[src/rtl/serial_pkg.sv]
// Shared types and helpers for the bit-serial transmit/receive pair.
package serial_pkg;

  typedef enum logic {IDLE, SHIFT} ser_state_t;

  localparam int unsigned DEFAULT_DATA_WIDTH = 32;
  localparam int unsigned CNT_W              = $clog2(DEFAULT_DATA_WIDTH);
  // Widest word bit_reverse can handle; callers zero-extend into it.
  localparam int unsigned SER_MAX_W          = 64;

  // Reverse the low 'width' bits of word; bits at or above 'width' return 0.
  function automatic logic [SER_MAX_W-1:0] bit_reverse(input logic [SER_MAX_W-1:0] word,
                                                       input int unsigned          width);
    logic [SER_MAX_W-1:0] r;
    r = '0;
    for (int unsigned i = 0; i < SER_MAX_W; i++) begin
      if (i < width) r[i] = word[width-1-i];
    end
    return r;
  endfunction

endpackage

[src/rtl/serial_reverse_tx_bit_counter.sv]
// Modulo-WIDTH bit counter with clear and enable; flags the last bit position.
module ser_bit_counter
  import serial_pkg::*;
#(
  parameter int unsigned WIDTH = DEFAULT_DATA_WIDTH
) (
  input  logic clk,
  input  logic reset,
  input  logic clr,
  input  logic en,
  output logic is_last_c
);

  localparam int unsigned CNT_BITS = $clog2(WIDTH);

  logic [CNT_BITS-1:0] cnt_q, cnt_d;

  assign is_last_c = (cnt_q == CNT_BITS'(WIDTH - 1));

  // Clear wins over enable; wraps to zero after the last position.
  always_comb begin
    cnt_d = cnt_q;
    if (clr) begin
      cnt_d = '0;
    end else if (en) begin
      cnt_d = is_last_c ? '0 : cnt_q + CNT_BITS'(1);
    end
  end

  always_ff @(posedge clk or posedge reset) begin
    if (reset) cnt_q <= '0;
    else       cnt_q <= cnt_d;
  end

endmodule

[src/rtl/serial_reverse_tx.sv]
// Word-to-bit serializer with per-word bit order and valid/ready on both sides.
module serial_reverse_tx
  import serial_pkg::*;
#(
  parameter int unsigned DATA_WIDTH = DEFAULT_DATA_WIDTH
) (
  input  logic                  clk,
  input  logic                  reset,
  input  logic [DATA_WIDTH-1:0] din,
  input  logic                  din_valid,
  output logic                  din_ready,
  input  logic                  msb_first,
  output logic                  dout,
  output logic                  dout_valid,
  output logic                  dout_last,
  input  logic                  dout_ready
);

  ser_state_t            state_q, state_d;
  logic [DATA_WIDTH-1:0] shreg_q, shreg_d;
  logic                  is_last;
  logic                  beat;
  logic                  load;

  ser_bit_counter #(.WIDTH(DATA_WIDTH)) u_cnt (
    .clk       (clk),
    .reset     (reset),
    .clr       (load),
    .en        (beat),
    .is_last_c (is_last)
  );

  assign dout       = shreg_q[0];
  assign dout_valid = (state_q == SHIFT);
  assign dout_last  = dout_valid && is_last;

  // Next state, shift path and handshake; a load on the last beat keeps SHIFT.
  always_comb begin
    state_d   = state_q;
    shreg_d   = shreg_q;
    beat      = dout_valid && dout_ready;
    din_ready = (state_q == IDLE) || (dout_last && dout_ready);
    load      = din_valid && din_ready;

    if (beat) begin
      shreg_d = shreg_q >> 1;
      if (is_last) state_d = IDLE;
    end

    if (load) begin
      shreg_d = msb_first ? DATA_WIDTH'(bit_reverse(SER_MAX_W'(din), DATA_WIDTH)) : din;
      state_d = SHIFT;
    end
  end

  always_ff @(posedge clk or posedge reset) begin
    if (reset) begin
      state_q <= IDLE;
      shreg_q <= '0;
    end else begin
      state_q <= state_d;
      shreg_q <= shreg_d;
    end
  end

endmodule

[config.mk]
export PLATFORM = ihp-sg13g2
export DESIGN_NAME = serial_reverse_tx
export DESIGN_NICKNAME = d
export VERILOG_FILES = /design/src/rtl/serial_pkg.sv /design/src/rtl/serial_reverse_tx_bit_counter.sv /design/src/rtl/serial_reverse_tx.sv
export SDC_FILE = /design/constraint.sdc
export NUM_CORES = 1
export LEC_CHECK = 0
export ABC_AREA = 1
export BUFFER_PORTS_ARGS = -buffer_cell sg13g2_buf_2
export CORE_MARGIN = 22
export CORE_UTILIZATION = 40
export DETAILED_ROUTE_END_ITERATION = 12
export PLACE_DENSITY = 0.71
export SYNTH_ARGS = -nofsm -noshare
export SYNTH_HDL_FRONTEND = slang
export SYNTH_SLANG_ARGS = --single-unit
[constraint.sdc]
create_clock -name clk -period 1.59 [get_ports clk]
set_clock_uncertainty 0.05 [all_clocks]
set_input_delay 0.318 -clock clk [delete_from_list [all_inputs] [get_ports clk]]
set_output_delay 0.318 -clock clk [all_outputs]
set_load 0.005 [all_outputs]
; ---- Word level (Yosys, flattened, before mapping)
; Cells that the tools add are included.
[word_totals]
inputBits = 37
wordCells = 23
out_inout_bits = 4
register_bits = 38
[op_classes]
reduce_logical = 8
bitwise_logic = 1
n_mux = 9
eq_ne = 1
n_addsub = 1
[ops]
columns = operator, count
row1 = $mux W32, 3
row2 = $mux W5, 3
row3 = $add A5 B1 Y5 const B, 1
row4 = $eq A5 B5 Y1 const B, 1
row5 = $logic_and A1 B1 Y1, 4
row6 = $reduce_bool A2 Y1, 2
row7 = $mux W1, 3
row8 = $reduce_and A2 Y1, 1
row9 = $logic_or A1 B1 Y1, 1
row10 = $not A1 Y1, 1

; ---- Longest topological paths before layout
; Gate-level depths: netlist (run 1).
[depth]
word_depth = 7
mapped_depth = 9
ltp_nobuf = 8

; ---- Modules after synthesis
; A second synthesis (run 1) with hierarchy kept.
[unflattened]
hier_cells = 363
hier_area_um2 = 4477.9
[modules_own_cells]
columns = mod, area_each_um2, instances, cells_per_inst
row1 = serial_reverse_tx, 4033.4, 1, 334
row2 = ser_bit_counter, 444.5, 1, 29

; ---- Worst setup path before layout (run 1)
; Ideal clock, no wire load.
[synth_path]
path_kind = input to register
from = in dout_ready
to = reg shreg_q[0]
setup_time_ns = 0.120
required_ns = 1.420
slack_ns = 0.503
arrival_ns = 0.917
stages = 9
cell_sequence = nand2_1 > inv_1 > nand3_1 > nand2_1 > nand2_2 > buf_4 > buf_4 > nand3_1 > nand2_1
[synth_via]
elab_chain_cells = 4
word_cells_on_any_way = 6
cone_classes = 1 x mux / 5 x reduce/logical
[synth_lines]
columns = item, line
row1 = start: declaration, serial_reverse_tx.sv:16  ; input logic dout_ready
row2 = $logic_and A1 B1 Y1 (*), serial_reverse_tx.sv:42  ; din_ready = (state_q == IDLE) || (dout_last && dout_ready);
row3 = $logic_or A1 B1 Y1 (*), serial_reverse_tx.sv:42
row4 = net din_ready, serial_reverse_tx.sv:11  ; output logic din_ready,
row5 = $logic_and A1 B1 Y1 (*), serial_reverse_tx.sv:43  ; load = din_valid && din_ready;
row6 = $mux W32 / $reduce_bool A2 Y1 (equally long branches), --
row7 = end signal: assignment, serial_reverse_tx.sv:62  ; shreg_q <= shreg_d;
row8 = end: declaration, serial_reverse_tx.sv:20  ; logic [DATA_WIDTH-1:0] shreg_q, shreg_d;
; The timed path passes the listed nets; every way through them passes the cells marked *.
; A chain may end at the register's enable or synchronous reset.

; ---- Worst setup path in the final report (run 1)
[layout_path]
from = reg u_cnt.cnt_q[1]
to = out din_ready
[layout_via]
elab_chain_cells = 4
[layout_lines]
columns = item, line
row1 = start: declaration, serial_reverse_tx_bit_counter.sv:16  ; logic [CNT_BITS-1:0] cnt_q, cnt_d;
row2 = start signal: assignment, serial_reverse_tx_bit_counter.sv:32  ; else cnt_q <= cnt_d;
row3 = $eq A5 B5 Y1, serial_reverse_tx_bit_counter.sv:18  ; assign is_last_c = (cnt_q == CNT_BITS'(WIDTH - 1));
row4 = $logic_and A1 B1 Y1, serial_reverse_tx.sv:35  ; assign dout_last = dout_valid && is_last;
row5 = $logic_and A1 B1 Y1, serial_reverse_tx.sv:42
row6 = $logic_or A1 B1 Y1, serial_reverse_tx.sv:42
row7 = end: declaration, serial_reverse_tx.sv:11
; Every way passes these cells.

==> results of run 1 <==
## layer usage
metal | routed length, um | share of wire
Metal5 | 0 | 0
Metal4 | 140 | 0.018
Metal3 | 2860 | 0.37
Metal2 | 4700 | 0.61
## logic make-up (layout without fill, tap and decap cells)
kind of cell | count (synthesis) | after routing | synth area share
muxes | 1 | 1 | 0.00430
and+or+nand+nor | 208 | 208 | 0.404
buffers and inverters | 44 | 116 | 0.0722
AOI/OAI and AO/OA | 35 | 35 | 0.0752
xor gates and xnor gates | 1 | 1 | 0.00344
DFF | 38 | 38 | 0.441
## power groups by stage
stage               Sequential (W)  Clock (W)  Combinational [W]
global route               0.00197   0.000471           0.000891
CTS                        0.00194   0.000432           0.000795
detailed placement         0.00195          0           0.000794
finish                     0.00194   0.000421           0.000787
floorplan                  0.00191          0           0.000580
global placement           0.00195          0           0.000771
## worst reg2reg max path: stages, from the launching register on
cell and delay, ps:
sg13g2_dfrbpq_1 230, sg13g2_nand2_1 90, sg13g2_inv_1 60, sg13g2_nand3_1 100, sg13g2_nand2_1 80, sg13g2_nand2_2 110, sg13g2_buf_2 130, sg13g2_buf_2 120
sg13g2_nor2b_1 80, sg13g2_nor2b_1 40, sg13g2_nand2_1 30
## final cells by class
type                       count  area [um2]  area share
clock buffer                   9         131      0.0268
clock inverter                 2        10.9     0.00223
inverter                      24         132      0.0271
timing repair buffer          81         688       0.141
sequential                    38        1860       0.381
multi-input combinational    245        2060       0.422
## synth_stat cells (all sizes together)
master	number
nor4	1
nand2b	3
nand4	2
dfrbpq	38
nor2	3
and3	1
xnor2	1
nand3	32
buf	20
a21oi	3
nor2b	63
o21ai	32
mux2	1
inv	24
nand2	103
## flip-flops by register name, summed over array words and instances (netlist names)
signal       cells
shreg_q         32
u_cnt.cnt_q      5
dout_valid       1
## metrics by stage
stage / total power (W) / instance area (um2) / utilization / setup slack (ps)
2_1_floorplan: 0.00249 / 4220 / - / 353
3_3_place_gp: 0.00273 / 4740 / 0.454 / 276
3_5_place_dp: 0.00275 / 4740 / 0.454 / 246
4_1_cts: 0.00317 / 4880 / 0.468 / 315
5_1_grt: 0.00333 / 4880 / 0.468 / 204
6_report: 0.00315 / 4880 / 0.468 / 342
## worst max-delay path by stage
stage                   to  slack [ps]  cells after the start      startpoint
2_1_floorplan   dout_valid         350                      1           reset
3_3_place_gp   shreg_q[13]         280                     11      dout_ready
3_5_place_dp   shreg_q[13]         250                     11      dout_ready
4_1_cts          din_ready         310                      5  u_cnt.cnt_q[1]
5_1_grt        shreg_q[19]         200                     10  u_cnt.cnt_q[2]
6_report         din_ready         340                      5  u_cnt.cnt_q[1]
==> load_flow_metrics.sql, run 1 <==
INSERT INTO impl_metrics (metric_group, metric, value, unit) VALUES
('floorplan', 'placeableCoreArea', '0.0104', 'mm2'),
('detailed_routing', 'routedWlPerCell', '19.3', 'um'),
('worst_setup_path', 'crit_path_top_delay_cell', 'sg13g2_dfrbpq_1', ''),
('pwr', 'worst_ir_drop_vdd', '0.00457', 'V'),
('worst_setup_path', 'timing.critical_path.arrival', '880', 'ps'),
('sta', 'fanout_violations', '0', ''),
('sta', 'totalNegativeSetupSlack', '0', 'ps'),
('sta', 'final.period_utilization', '0.785', ''),
('detailed_routing', 'postRouteWirelength', '7.70', 'mm'),
('clock_tree', 'tritoncts', 'built', ''),
('clock_tree', 'cts_htree_levels', '3', ''),
('global_route', 'track_usage', '0.0516', ''),
('pwr', 'net-switching-power', '0.000750', 'W'),
('detailed_routing', 'initialDrtViolationCount', '90', ''),
('pwr', 'pwr_density_cell', '645', 'mW/mm2'),
('pwr', 'leakage_power_of_the_design', '366', 'nW'),
('layout', 'n_antenna_cell', '0', ''),
('clock_tree', 'clkSinkCount', '38', ''),
('layout', 'fin_nets', '436', ''),
('sta', 'tightestPinTransition', '228', 'ps'),
('hold_path', 'worstHoldPathType', 'reg -> reg', ''),
('layout', 'layout_stage_area_growth_over_the_synthesis_result', '15.5', '%'),
('pwr', 'p_comb_frac', '0.250', ''),
('clock_tree', 'cts_buffers', '9', ''),
('worst_setup_path', 'endpoint_kind', 'output port', ''),
('global_route', 'grt-ovfl-total', '0', ''),
('placed_design', 'dp_hpwl', '6.34', 'mm'),
('global_route', 'grtUsagemetal3', '0.0668', ''),
('detailed_routing', 'remaining_drc_errors', '0', ''),
('sta', 'grt_setup_unrepaired', 'no', ''),
('worst_setup_path', 'worst_path_dominant_cell_family', 'simple AND/OR/NAND/NOR gates', ''),
('worst_setup_path', 'crit_path_max_incr_delay', '230', 'ps'),
('floorplan', 'dieWidth', '147', 'um'),
('placed_design', 'placement.io_buffers', '40', ''),
('global_route', 'antenna_found_initial', '0', ''),
('pwr', 'power.share.sequential', '0.616', ''),
('placed_design', 'dpl.cell_count', '388', ''),
('floorplan', 'ios', '41', ''),
('placed_design', 'globalplace.congestion', '0.479', ''),
('worst_setup_path', 'cp-start-kind', 'register', ''),
('sta', 'timing.final.hold_violations', '0', ''),
('floorplan', 'num_tap_cells', '0', ''),
('clock_tree', 'clock-root-buffer', 'sg13g2_buf_4', ''),
('floorplan', 'num_rows', '27', ''),
('hold_path', 'hold_start', 'shreg_q[3]', ''),
('worst_setup_path', 'worst_reg2reg_path_depth', '10', ''),
('global_route', 'grt_start_max_net_pins', '9', ''),
('worst_setup_path', 'critical_path_peak_fanout', '4', ''),
('pwr', 'p_int', '0.00240', 'W'),
('synthesis', 'synthesis.area', '0.00422', 'mm2'),
('run_status', 'status', 'complete, no violations', ''),
('synthesis', 'post-synth-top-area-fraction', '0.441', ''),
('synthesis', 'synth_area_per_cell', '12.9', 'um2'),
('clock_tree', 'cts.path.max_buffers', '2', ''),
('layout', 'final_cell_mix', 'sg13g2_nand2_1, sg13g2_nor2b_1, sg13g2_buf_2, sg13g2_dfrbpq_1, sg13g2_buf_1', ''),
('clock_tree', 'cts-resized-gates', '0', ''),
('floorplan', 'initial_core_util', '0.405', ''),
('synthesis', 'yosys-top-cells-area', 'sg13g2_dfrbpq_1, sg13g2_nand2_1, sg13g2_nor2b_1', ''),
('pwr', 'switching_share', '0.238', ''),
('layout', 'layout-drive-gt1-share', '0.145', ''),
('synthesis', 'ys_types', '19', ''),
('sta', 'report.final.slew_viol_count', '0', ''),
('worst_setup_path', 'worst_reg2reg_setup_slack', '350', 'ps'),
('worst_setup_path', 'setup.worst_path.class', 'reg -> out', ''),
('floorplan', 'vertical_die_dimension', '147', 'um'),
('worst_setup_path', 'worst_ep_required_time', '1220', 'ps'),
('detailed_routing', 'first_pass_iters', '4', ''),
('worst_setup_path', 'path_buf_inv', '2', ''),
('worst_setup_path', 'crit-reg2reg-capture', 'shreg_q[13]', ''),
('synthesis', 'syn_nets', '364', ''),
('synthesis', 'post_synth_inst_count', '327', '');
(Power assumes the default switching activity.)
==> inputs of run 2 (changes only) <==
Settings changed: PLACE_DENSITY 0.71 to 0.74.
Clock period 1.59 ns to 1.1 ns, I/O delays scaled along.
==> load_flow_metrics.sql, run 2 (synthesis results as in run 1) <==
INSERT INTO impl_metrics (metric_group, metric, value, unit) VALUES
('run_status', 'status', 'complete, but fails checks', ''),
('run_status', 'violated_checks', 'negative setup slack', ''),
('worst_setup_path', 'worst_ep_required_time', '1160', 'ps'),
('clock_tree', 'cts.path.max_buffers', '2', ''),
('pwr', 'worst_ir_drop_vdd', '0.0143', 'V'),
('sta', 'fanout_violations', '0', ''),
('layout', 'final_cell_mix', 'sg13g2_nand2_1, sg13g2_buf_2, sg13g2_buf_1, sg13g2_nor2b_1, sg13g2_dfrbpq_1', ''),
('detailed_routing', 'routedWlPerCell', '19.5', 'um'),
('clock_tree', 'clkSinkCount', '38', ''),
('sta', 'layout_setup_ws', '-37.5', 'ps'),
('detailed_routing', 'vias', '2246', ''),
('sta', 'grt_setup_unrepaired', 'yes', ''),
('clock_tree', 'worst_skew_pair.late_latency', '230', 'ps'),
('detailed_routing', 'first_pass_iters', '4', ''),
('sta', 'final.period_utilization', '1.03', ''),
('layout', 'n_antenna_cell', '0', ''),
('global_route', 'grt-ovfl-total', '0', ''),
('layout', 'layout-drive-gt1-share', '0.251', ''),
('worst_setup_path', 'cp-start-kind', 'register', ''),
('sta', 'slew_headroom', '0.905', ''),
('detailed_routing', 'postRouteWirelength', '8.26', 'mm'),
('floorplan', 'initial_core_util', '0.405', ''),
('global_route', 'grt_pass1_wl', '13.7', 'mm'),
('detailed_routing', 'remaining_drc_errors', '0', ''),
('floorplan', 'placeableCoreArea', '0.0104', 'mm2'),
('detailed_routing', 'drtAntennaViolNets', '0', ''),
('clock_tree', 'tritoncts', 'built', ''),
('sta', 'totalNegativeSetupSlack', '-450', 'ps'),
('sta', 'hold_slack', '190', 'ps'),
('floorplan', 'num_tap_cells', '0', ''),
('pwr', 'p_int', '0.00368', 'W'),
('sta', 'timing.final.hold_violations', '0', ''),
('layout', 'layout.cells.most_common', 'sg13g2_nand2_1', ''),
('layout', 'largest_register', 'shreg_q', ''),
('layout', 'flip_flop_count_of_the_largest_register_after_layout', '32', ''),
('worst_setup_path', 'endpoint_kind', 'register', ''),
('global_route', 'grt_start_max_net_pins', '9', ''),
('worst_setup_path', 'critical_path_peak_fanout', '8', ''),
('pwr', 'leakage_power_of_the_design', '348', 'nW'),
('clock_tree', 'cts_buffers', '9', ''),
('clock_tree', 'clock-root-buffer', 'sg13g2_buf_4', ''),
('detailed_routing', 'metal4WireLength', '130', 'um'),
('pwr', 'pwr_density_cell', '911', 'mW/mm2'),
('hold_path', 'worstHoldPathType', 'in -> async', ''),
('pwr', 'power.share.sequential', '0.577', ''),
('pwr', 'p_comb_frac', '0.296', ''),
('layout', 'final_core_util', '0.510', ''),
('sta', 'layout_min_cycle_time', '1140', 'ps'),
('sta', 'finalSetupViolations', '28', ''),
('global_route', 'track_usage', '0.0561', ''),
('pwr', 'net-switching-power', '0.00117', 'W'),
('detailed_routing', 'route.detailed.vias_per_inst', '5.31', ''),
('floorplan', 'fp.dieArea', '0.0215', 'mm2'),
('clock_tree', 'clock_pin_transition_on_the_worst_setup_and_hold_timing_paths', '40', 'ps'),
('worst_setup_path', 'setup.worst_path.class', 'reg -> reg', ''),
('sta', 'report.final.slew_viol_count', '0', ''),
('floorplan', 'num_rows', '27', ''),
('pwr', 'total_power', '0.00485', 'W'),
('sta', 'tightestPinTransition', '239', 'ps'),
('detailed_routing', 'routedLengthmetal2', '4.93', 'mm'),
('floorplan', 'ios', '41', ''),
('pwr', 'switching_share', '0.242', ''),
('layout', 'fin_nets', '460', ''),
('pwr', 'power.share.clock', '0.127', ''),
('global_route', 'antenna_found_initial', '0', ''),
('sta', 'clock.fmax', '0.879', 'GHz'),
('worst_setup_path', 'timing.critical_path.arrival', '1200', 'ps'),
('placed_design', 'dp_hpwl', '6.37', 'mm'),
('detailed_routing', 'wl_metal3', '3.20', 'mm'),
('placed_design', 'placement.io_buffers', '40', ''),
('job', 'cap_violations', '0', ''),
('placed_design', 'globalplace.congestion', '0.484', ''),
('placed_design', 'pre_cts_slack', '-24.6', 'ps'),
('global_route', 'first_global_vias', '2358', ''),
('floorplan', 'dieWidth', '147', 'um'),
('detailed_routing', 'initialDrtViolationCount', '151', ''),
('clock_tree', 'cts_htree_levels', '3', ''),
('layout', 'layout_stage_area_growth_over_the_synthesis_result', '25.9', '%'),
('floorplan', 'vertical_die_dimension', '147', 'um');
-- run 2: cell types whose count changed in the layout (fill, tap and decap cells not counted), sizes merged --
cell	before	now
buf	90	114
-- run 2: repair_timing --
| action | 4_1_cts | 5_1_grt |
|---|---|---|
| setup buffers | 14 | 2 |
| pin swaps | 2 | 2 |
| hold endpoints to repair | 0 | 0 |
| hold buffers | 0 | 0 |
| endpoints found under the setup margin | 2 | 40 |
| resized for setup | 11 | 32 |
-- run 2: final timing paths --
path	from	to	slack, ps	cells after the start
min in group clk	din[31]	shreg_q[31]	200	3
max in group asynchronous	reset	shreg_q[22]	510	3
setup reg to reg	u_cnt.cnt_q[1]	shreg_q[20]	-40	11
hold / removal	reset	shreg_q[8]	190	2
hold reg to reg	shreg_q[11]	shreg_q[10]	250	2
setup / recovery	u_cnt.cnt_q[1]	shreg_q[20]	-40	11
-- run 2: final cells by class --
cell class	instances	area [um2]
multi-input combinational	245	2150
sequential	38	1870
fill	632	5110
clock buffer	9	131
timing repair buffer	105	1020
clock inverter	2	10.9
inverter	24	136
-- run 2: power by group through the flow --
stage / clock network, W / logic, W / registers [W]
floorplan: 0 / 0.000839 / 0.00276
global placement: 0 / 0.00122 / 0.00279
detailed placement: 0 / 0.00125 / 0.00280
CTS: 0.000636 / 0.00133 / 0.00279
global route: 0.000681 / 0.00161 / 0.00284
finish: 0.000614 / 0.00143 / 0.00280
-- run 2: routing by layer --
layer	GRT usage	vias to the layer above	share of wire
Metal5	0	-	0
Metal2	0.154	963	0.60
Metal1	-	1251	-
Metal3	0.0794	32	0.39
Metal4	0	0	0.016
-- run 2: per-stage QoR --
step                      std cells  instance area (um2)
after floorplan                 327                 4230
after detailed placement        397                 4870
after CTS                       422                 5150
after global placement          397                 4870
after global routing            423                 5320
final                           423                 5320
-- run 2: worst max-delay path, cell delays in order (launching register included) --
cell,delay (ps)
sg13g2_dfrbpq_2,190
sg13g2_nand2_2,70
sg13g2_inv_2,40
sg13g2_nand3_1,110
sg13g2_nand2_1,70
sg13g2_buf_1,80
sg13g2_nand2_2,80
sg13g2_buf_8,110
sg13g2_buf_8,90
sg13g2_nor2b_2,50
sg13g2_nor2b_1,40
sg13g2_nand2_1,40
==> inputs of run 3 (changes only) <==
Settings changed: SETUP_SLACK_MARGIN set to 0.3.
==> load_flow_metrics.sql, run 3 (synthesis results as in run 1) <==
INSERT INTO impl_metrics (metric_group, metric, value, unit) VALUES
('layout', 'final_cell_mix', 'sg13g2_nand2_1, sg13g2_buf_2, sg13g2_buf_1, sg13g2_nor2b_1, sg13g2_dfrbpq_1', ''),
('sta', 'timing.final.hold_violations', '0', ''),
('global_route', 'antenna_found_initial', '0', ''),
('floorplan', 'fp.dieArea', '0.0215', 'mm2'),
('sta', 'tightestPinTransition', '233', 'ps'),
('clock_tree', 'clock_pin_transition_on_the_worst_setup_and_hold_timing_paths', '40', 'ps'),
('worst_setup_path', 'worst_ep_required_time', '830', 'ps'),
('worst_setup_path', 'worstSetupStartpoint', 'dout_valid', ''),
('pwr', 'worst_ir_drop_vdd', '0.0146', 'V'),
('layout', 'flip_flop_count_of_the_largest_register_after_layout', '32', ''),
('layout', 'layoutNonFillerInstCount', '425', ''),
('pwr', 'pwr_density_cell', '917', 'mW/mm2'),
('sta', 'slew_headroom', '0.907', ''),
('detailed_routing', 'postRouteWirelength', '8.83', 'mm'),
('clock_tree', 'tritoncts', 'built', ''),
('clock_tree', 'clkSinkCount', '38', ''),
('clock_tree', 'cts_buffers', '9', ''),
('detailed_routing', 'first_pass_iters', '6', ''),
('floorplan', 'initial_core_util', '0.405', ''),
('global_route', 'grt-ovfl-total', '0', ''),
('placed_design', 'place_area', '0.00489', 'mm2'),
('sta', 'finalSetupViolations', '1', ''),
('clock_tree', 'cts.path.max_buffers', '2', ''),
('sta', 'totalNegativeSetupSlack', '-34.1', 'ps'),
('sta', 'fanout_violations', '0', ''),
('worst_setup_path', 'endpoint_kind', 'output port', ''),
('worst_setup_path', 'timing.critical_path.arrival', '860', 'ps'),
('hold_path', 'worstHoldPathType', 'in -> reg', ''),
('layout', 'layout_stage_area_growth_over_the_synthesis_result', '36.0', '%'),
('clock_tree', 'worst_skew_pair.late_latency', '230', 'ps'),
('floorplan', 'vertical_die_dimension', '147', 'um'),
('worst_setup_path', 'crit_path_max_incr_delay', '200', 'ps'),
('layout', 'design_area', '0.00574', 'mm2'),
('floorplan', 'dieWidth', '147', 'um'),
('worst_setup_path', 'path_buf_inv', '3', ''),
('global_route', 'grt_pass1_wl', '13.5', 'mm'),
('run_status', 'status', 'complete, but fails checks', ''),
('global_route', 'track_usage', '0.0553', ''),
('detailed_routing', 'routedLengthmetal2', '5.30', 'mm'),
('detailed_routing', 'route.detailed.vias_per_inst', '5.40', ''),
('detailed_routing', 'metal4WireLength', '283', 'um'),
('layout', 'layout.cells.most_common', 'sg13g2_nand2_1', ''),
('floorplan', 'num_tap_cells', '0', ''),
('sta', 'grt_setup_unrepaired', 'yes', ''),
('layout', 'final_core_util', '0.551', ''),
('floorplan', 'ios', '41', ''),
('worst_setup_path', 'setup.worst_path.class', 'reg -> out', ''),
('layout', 'n_antenna_cell', '0', ''),
('placed_design', 'globalplace.congestion', '0.480', ''),
('job', 'cap_violations', '0', ''),
('worst_setup_path', 'worst_reg2reg_startpoint', 'dout_valid', ''),
('pwr', 'total_power', '0.00527', 'W'),
('clock_tree', 'clock-root-buffer', 'sg13g2_buf_4', ''),
('worst_setup_path', 'crit_chain', 'nand2_2 > inv_1 > nand3_1 > nand2_2 > buf_2 > buf_2', ''),
('floorplan', 'num_rows', '27', ''),
('run_status', 'violated_checks', 'negative setup slack', ''),
('sta', 'layout_min_cycle_time', '1130', 'ps'),
('detailed_routing', 'routedWlPerCell', '20.8', 'um'),
('worst_setup_path', 'crit_path_top_delay_cell', 'sg13g2_dfrbpq_2', ''),
('sta', 'report.final.slew_viol_count', '0', ''),
('layout', 'layout-drive-gt1-share', '0.308', ''),
('detailed_routing', 'initialDrtViolationCount', '135', ''),
('sta', 'final.period_utilization', '1.03', ''),
('placed_design', 'dp_hpwl', '6.31', 'mm'),
('detailed_routing', 'wl_metal3', '3.25', 'mm'),
('global_route', 'first_global_vias', '2296', ''),
('sta', 'layout_setup_ws', '-34.1', 'ps'),
('worst_setup_path', 'worst_path_dominant_cell_family', 'simple AND/OR/NAND/NOR gates', ''),
('clock_tree', 'cts_htree_levels', '3', ''),
('pwr', 'leakage_power_of_the_design', '335', 'nW'),
('detailed_routing', 'remaining_drc_errors', '0', ''),
('floorplan', 'placeableCoreArea', '0.0104', 'mm2'),
('detailed_routing', 'vias', '2295', ''),
('global_route', 'grt_start_max_net_pins', '9', ''),
('worst_setup_path', 'cp-start-kind', 'register', ''),
('layout', 'largest_register', 'shreg_q', ''),
('layout', 'fin_nets', '457', ''),
('clock_tree', 'hold_buffers', '0', ''),
('worst_setup_path', 'critical_path_peak_fanout', '4', ''),
('sta', 'clock.fmax', '0.882', 'GHz'),
('hold_path', 'hold_start', 'din[31]', ''),
('placed_design', 'dpl.cell_count', '391', ''),
('placed_design', 'placement.io_buffers', '40', ''),
('detailed_routing', 'drtAntennaViolNets', '0', '');
run 3: report_power, final:
group	internal [W]	switching, W
clock	0.000356	0.000338
combinational	0.000962	0.000812
sequential	0.00262	0.000175
total	0.00394	0.00133
run 3: worst reg2reg max path: cells and delay by family (launching register included):
family / cells / stage delay (ps)
flip-flops: 1 / 200
AND/OR/NAND/NOR: 7 / 460
buffers and inverters: 3 / 270
run 3: cell type report:
| class | count | area, um2 |
|---|---|---|
| Timing Repair Buffer | 102 | 1320 |
| Clock inverter | 2 | 10.9 |
| Multi-Input combinational cell | 245 | 2220 |
| Sequential cell | 38 | 1870 |
| Inverter | 24 | 154 |
| Clock buffer | 14 | 167 |
| Fill cell | 585 | 4690 |
run 3: routing by layer:
| layer | vias up | part of all wire | track usage |
|---|---|---|---|
| Metal1 | 1248 | - | - |
| Metal2 | 994 | 0.60 | 0.156 |
| Metal3 | 53 | 0.37 | 0.0740 |
| Metal4 | 0 | 0.032 | 0.00173 |
| Metal5 | - | 0 | 0 |
run 3: through the flow:
stage | hold slack, ps | setup slack (ps)
final | 200 | -34.1
after global routing | 198 | -108
after CTS | 195 | -19.9
after detailed placement | 232 | -14.6
after global placement | 230 | 5.15
after floorplan | 218 | 132
run 3: path summary, 6_finish.rpt:
path / endpoint / slack [ps] / cells past startpoint
max in group asynchronous: shreg_q[23] / 490 / 3
max reg2reg: shreg_q[13] / 0 / 10
min in group asynchronous: shreg_q[22] / 210 / 2
min reg2reg: shreg_q[19] / 240 / 2
min: shreg_q[31] / 200 / 3
max: din_ready / -30 / 6
run 3: timing repair:
action,in CTS,in global routing
resized for setup,44,34
pin swaps,5,4
setup buffers,13,5
endpoints found under the setup margin,40,42
